## src/rtl/csr_trap_unit.sv

```systemverilog
// csr_trap_unit: machine-mode CSR file and trap/mret sequencer driving pipeline flush and PC redirect
// Ports: i_clk, i_rst (async, active-high); E-stage inputs i_valid_e, i_stall, i_csr_e, i_f3_e,
//   i_csr_addr_e, i_rs1_idx_e, i_rs1_data_e, i_ecall_e, i_mret_e, i_pc_e; level irqs i_irq_ext,
//   i_irq_timer; o_rd_data_e (old CSR value), o_flush/o_redirect/o_redirect_pc (one FLUSH cycle).
// Option: CSR_VECTORED_MTVEC_EN makes mtvec[1:0] writable and enables vectored interrupt targets.
`ifndef XLEN_64b
`define XLEN_64b 2
`endif
module csr_trap_unit #(
  parameter int XLEN = `XLEN_64b,
  localparam int W = 1 << (XLEN + 4),
  parameter logic [W-1:0] MTVEC_RESET = '0,
  parameter int REFILL_CYCLES = 3
) (
  input  logic         i_clk,
  input  logic         i_rst,
  input  logic         i_valid_e,
  input  logic         i_stall,
  input  logic         i_csr_e,
  input  logic [2:0]   i_f3_e,
  input  logic [11:0]  i_csr_addr_e,
  input  logic [4:0]   i_rs1_idx_e,
  input  logic [W-1:0] i_rs1_data_e,
  input  logic         i_ecall_e,
  input  logic         i_mret_e,
  input  logic [W-1:0] i_pc_e,
  input  logic         i_irq_ext,
  input  logic         i_irq_timer,
  output logic [W-1:0] o_rd_data_e,
  output logic         o_redirect,
  output logic [W-1:0] o_redirect_pc,
  output logic         o_flush
);
  typedef enum logic [1:0] {IDLE, FLUSH, REFILL} state_t;
  state_t state_q;
  logic [3:0] cnt_q, code;
  logic mie_q, mpie_q, meie_q, mtie_q;
  logic [W-1:0] mtvec_q, mscratch_q, mepc_q, mcause_q, rpc_q;
  logic [W-1:0] old, op, nv, base, tgt;
  logic legal, csr_op, commit, irq, ill, trap, mret, go, wr;
  always_comb begin
    legal = 1'b1;
    old = '0;
    case (i_csr_addr_e)
      12'h300: old = W'({2'b11, 3'b0, mpie_q, 3'b0, mie_q, 3'b0});
      12'h304: old = W'({meie_q, 3'b0, mtie_q, 7'b0});
      12'h305: old = mtvec_q;
      12'h340: old = mscratch_q;
      12'h341: old = mepc_q;
      12'h342: old = mcause_q;
      12'h344: old = W'({i_irq_ext, 3'b0, i_irq_timer, 7'b0});
      default: legal = 1'b0;
    endcase
  end
  assign op = i_f3_e[2] ? W'(i_rs1_idx_e) : i_rs1_data_e;
  assign nv = (i_f3_e[1:0] == 2'b01) ? op : (i_f3_e[1:0] == 2'b10) ? (old | op) : (old & ~op);
  assign csr_op = i_csr_e & (i_f3_e[1:0] != 2'b00);
  assign commit = i_valid_e & ~i_stall & (state_q != FLUSH);
  // interrupts are only sampled in IDLE, masking them while the pipeline refills
  assign irq = commit & (state_q == IDLE) & mie_q & ((meie_q & i_irq_ext) | (mtie_q & i_irq_timer));
  assign ill = commit & csr_op & ~legal;
  assign trap = irq | ill | (commit & i_ecall_e);
  assign mret = commit & i_mret_e & ~trap;
  assign go = trap | mret;
  assign wr = commit & csr_op & legal & ~trap & ~(i_f3_e[1] & (i_rs1_idx_e == 5'd0));
  assign code = (irq & meie_q & i_irq_ext) ? 4'd11 : irq ? 4'd7 : ill ? 4'd2 : 4'd11;
  assign base = {mtvec_q[W-1:2], 2'b00};
`ifdef CSR_VECTORED_MTVEC_EN
  assign tgt = mret ? mepc_q : (irq && mtvec_q[1:0] == 2'b01) ? base + W'({code, 2'b00}) : base;
`else
  assign tgt = mret ? mepc_q : base;
`endif
  assign o_rd_data_e = old;
  assign o_flush = state_q == FLUSH;
  assign o_redirect = state_q == FLUSH;
  assign o_redirect_pc = rpc_q;
  always_ff @(posedge i_clk or posedge i_rst) begin
    if (i_rst) begin
      state_q <= IDLE;
      cnt_q <= '0;
      mie_q <= 1'b0;
      mpie_q <= 1'b0;
      meie_q <= 1'b0;
      mtie_q <= 1'b0;
`ifdef CSR_VECTORED_MTVEC_EN
      mtvec_q <= MTVEC_RESET;
`else
      mtvec_q <= {MTVEC_RESET[W-1:2], 2'b00};
`endif
      mscratch_q <= '0;
      mepc_q <= '0;
      mcause_q <= '0;
      rpc_q <= '0;
    end else begin
      state_q <= go ? FLUSH : (state_q == FLUSH) ? REFILL : (state_q == REFILL && cnt_q == 4'd1) ? IDLE : state_q;
      cnt_q <= (state_q == FLUSH) ? 4'(REFILL_CYCLES) : (state_q == REFILL) ? cnt_q - 4'd1 : cnt_q;
      rpc_q <= go ? tgt : '0;
      if (wr)
        case (i_csr_addr_e)
          12'h300: begin
            mie_q <= nv[3];
            mpie_q <= nv[7];
          end
          12'h304: begin
            meie_q <= nv[11];
            mtie_q <= nv[7];
          end
`ifdef CSR_VECTORED_MTVEC_EN
          12'h305: mtvec_q <= nv;
`else
          12'h305: mtvec_q <= {nv[W-1:2], 2'b00};
`endif
          12'h340: mscratch_q <= nv;
          12'h341: mepc_q <= nv & ~W'(3);
          12'h342: mcause_q <= nv;
          default: ;
        endcase
      if (trap) begin
        mepc_q <= i_pc_e & ~W'(3);
        mcause_q <= {irq, {(W-5){1'b0}}, code};
        mpie_q <= mie_q;
        mie_q <= 1'b0;
      end
      if (mret) begin
        mie_q <= mpie_q;
        mpie_q <= 1'b1;
      end
    end
  end
endmodule

```

## config.mk

```make
export PLATFORM = asap7
export DESIGN_NAME = csr_trap_unit
export DESIGN_NICKNAME = d
export VERILOG_FILES = /design/src/rtl/csr_trap_unit.sv
export SDC_FILE = /design/constraint.sdc
export NUM_CORES = 1
export LEC_CHECK = 0
export ABC_AREA = 1
export BUFFER_PORTS_ARGS = -buffer_cell BUFx2_ASAP7_75t_R
export CAP_MARGIN = 25
export CORE_AREA = 2 2 26.9 27.1
export CORNER = BC
export DETAILED_ROUTE_END_ITERATION = 8
export DIE_AREA = 0 0 28.9 29.1
export PLACE_DENSITY = 0.69
export SLEW_MARGIN = 25
export SYNTH_ARGS = -nofsm -noshare
export SYNTH_HDL_FRONTEND = slang
export SYNTH_SLANG_ARGS = --single-unit
```

## constraint.sdc

```tcl
# times in ps, capacitances in fF
create_clock -name i_clk -period 1825 [get_ports i_clk]
set_input_delay 182.5 -clock i_clk [delete_from_list [all_inputs] [get_ports i_clk]]
set_output_delay 182.5 -clock i_clk [all_outputs]
set_load 0.5 [all_outputs]
```

==> run_results.csv <==
group,metric,value,unit
die,core-area,617,µm²
yosys,syn_area,293,µm²
final_layout,post-route-util,54.5,%
sta,worst_pin_slew,220,ps
clocking,cts_buffer_depth,3,
yosys,synth_xor_area_share,0.0547,%
drt,vias_per_cell,7.20,
final_layout,syn_to_final_growth,14.7,%
placement,port_buffers,282,
yosys,synth_simple_gate_area_share,31.3,%
drt,drtIter0Drc,417,
sta,finalMaxSlewViolations,0,
sta,fin_crit,734,ps
drt,wirelength,7.54,mm
final_layout,multi_input_area,146,µm²
power_and_ir_drop,power_density,2120,nW/µm²
worst_setup_path,cp_cell_sequence,"BUFx2 > INVx1 > NOR2x1 > NAND2x1 > NOR2x2 > NAND2x1 > INVx2 > BUFx3 > AO22x1 > OR2x2 > BUFx2",
job,drv_cap,0,
final_layout,layout_common_cells,"NAND2x1 (628), INVx1 (331), DFFASRHQNx1 (324), TIEHIx1 (324), BUFx2 (284)",
power_and_ir_drop,power.net_switching,275,µW
global_route,grt_pass1_wl,11.3,mm
die,dieArea,841,µm²
clocking,cts_setup_buffers,0,
worst_setup_path,arrival,551,ps
outcome,status,"finished clean",
global_route,grt_pass1_vias,19200,
clocking,cts.sinks,324,
yosys,netlist.area_leader.share,41.9,%
final_layout,finalNetCount,2883,
global_route,grt_max_degree,113,
worst_setup_path,reg2reg_depth,13,
yosys,ys_ff_latch,324,
drt,dr.pass1.iters,4,
die,ios,287,
power_and_ir_drop,p_int,436,µW
power_and_ir_drop,power_frac_seq,40.5,%
die,start_util,47.5,%
drt,dr_total_vias,21100,
final_layout,drive_gt1_share,19.6,%
die,die_w,28.9,µm
worst_setup_path,endpoint,"o_rd_data_e[2]",
clocking,cts.clk_slew.worst_paths,16,ps
final_layout,final_common_cell,"NAND2x1",
worst_setup_path,start_kind,"input pin",
worst_setup_path,crit_required,1643,ps
worst_setup_path,critPathKind,"input pin to primary output",
yosys,ys_types,33,
global_route,grt_usage,10.5,%
yosys,synthFlopType,"DFFASRHQNx1",
power_and_ir_drop,switching_share,38.7,%
sta,fmax,1360,MHz
yosys,synth_fa_ha_area_share,0,%
placement,gp_congestion,0.555,
yosys,netlist_top_cells_area,"DFFASRHQNx1 (42%), NAND2x1 (19%), AOI22x1 (5.6%)",
yosys,ys_warn_count,1,
yosys,synth_top_area_cell,"DFFASRHQNx1",
worst_setup_path,regToRegStartpoint,"state_q[1]",
power_and_ir_drop,irDropWorstVdd,0.000925,V
yosys,synth_comb_area_leader,"simple AND/OR/NAND/NOR gates",
yosys,synth_cells,2201,
yosys,async_flop_share,100,%
clocking,cts_tree,"built",
sta,hold_violations,0,
sta,finalCritPeriodShare,40.2,%
worst_setup_path,r2r_end,"mepc_q[35]",
die,num_rows,92,
global_route,gr-total-overflow,0,
yosys,synth_compound_area_share,18.3,%
placement,place_hpwl,4.88,mm
power_and_ir_drop,comb_power_share,29.7,%
sta,fin_skew,6.43,ps
sta,final.setup.tns,0,ps
worst_setup_path,crit_slowest_cell,"NAND2x1",
final_layout,fill_cells,3261,
power_and_ir_drop,leakagePower,173,nW
sta,setup_viol,0,
sta,rsz0062_at_grt,"false",
clocking,cts_max_level,1,
clocking,cts.repair.resized,0,
clocking,hold_buffers,0,
worst_setup_path,cp_max_fo,39,
drt,drc,0,
die,die_h,29.1,µm
final_layout,antenna_cells,0,
power_and_ir_drop,clkPwrFrac,29.7,%
worst_setup_path,slowest_delay,80,ps
worst_setup_path,regToRegSetupSlack,1281,ps
yosys,syn_avg_cell_area,0.133,µm²
clocking,cts_root_buffer,"BUFx8",
drt,wl_per_cell,2.58,µm
min_path,hp-class,"register to register",
worst_setup_path,end_kind,"primary output",
clocking,clk_latency,70,ps
drt,ant_nets,0,
clocking,cts_inserted_buffers,19,
final_layout,regArea,123,µm²
yosys,seq_area_frac_synth,41.9,%
sta,relSlewSlack,31.4,%
worst_setup_path,cp-startpoint,"i_csr_addr_e[6]",
==> cell usage after synthesis (all sizes together), types with 2 or more instances <==
cell type    n
OAI21       72
OA22        15
AND5         2
AND2       147
INV        338
OAI22       65
NOR2       126
NOR3         5
AO22        47
DFFASRHQN  324
AND3        10
OR5          2
AO21        46
BUF        128
OA21         2
AOI22      112
NAND2      637
OR2          5
NAND3       54
AOI21       58
==> cell families after synthesis <==
logic type	after synthesis
other cells	2
compound gates	417
flops	324
xor+xnor	1
buf+inv	466
simple gates	991
==> critical path: cells and delay by family <==
kind | cells | cell delay [ps]
compound gates | 1 | 45
buf+inv | 5 | 140
simple gates | 5 | 153
==> power by group through the flow <==
stage / clock network, mW / logic [mW] / registers (mW)
floorplan: 0 / 0.177 / 0.292
finish: 0.211 / 0.212 / 0.288
CTS: 0.213 / 0.209 / 0.288
global placement: 0 / 0.206 / 0.292
detailed placement: 0 / 0.208 / 0.293
global route: 0.221 / 0.223 / 0.291
==> per-stage QoR <==
step / setup WS (ps) / cell area [µm²] / instances / power (mW) / hold WS, ps
finish: 1091 / 336 / 2922 / 0.711 / 31.5
global route: 1077 / 336 / 2922 / 0.734 / 33.7
CTS: 1096 / 335 / 2918 / 0.711 / 32.9
detailed placement: 1057 / 327 / 2885 / 0.501 / 36.9
global placement: 979 / 326 / 2881 / 0.498 / 37.1
floorplan: 1023 / 307 / 2525 / 0.469 / 36.4
==> routing by layer <==
metal	track usage (%)	vias up	wire [µm]
M1	-	7609	-
M7	0	-	0
M6	0	0	0
M2	25.1	11900	2790
M3	21.3	1394	3680
M5	1.85	2	212
M4	2.95	197	853
==> flip-flops by register name, summed over array words and instances (netlist names) <==
name / flops
cnt_q: 4
mpie_q: 1
mtie_q: 1
state_q: 2
mcause_q: 64
mepc_q: 62
mie_q: 1
mtvec_q: 62
o_redirect_pc: 62
mscratch_q: 64
meie_q: 1
==> area by class of cell <==
class / count / share of cell area, %
sequential: 324 / 36.5
inverter: 338 / 4.45
tie: 326 / 4.24
timing repair buffer: 308 / 7.37
tap: 184 / 1.60
clock inverter: 6 / 0.252
clock buffer: 27 / 2.09
multi-input combinational: 1409 / 43.5
==> worst min path at each step <==
stage               startpoint  depth (start not counted)                end  slack (ps)
floorplan           mepc_q[10]                          1  o_redirect_pc[10]          36
global placement     mepc_q[6]                          1   o_redirect_pc[6]          37
detailed placement  mepc_q[11]                          1  o_redirect_pc[11]          37
CTS                 mepc_q[37]                          1  o_redirect_pc[37]          33
global route        mepc_q[18]                          1  o_redirect_pc[18]          34
finish              mepc_q[37]                          1  o_redirect_pc[37]          32
Power figures use the tool's default switching activity.
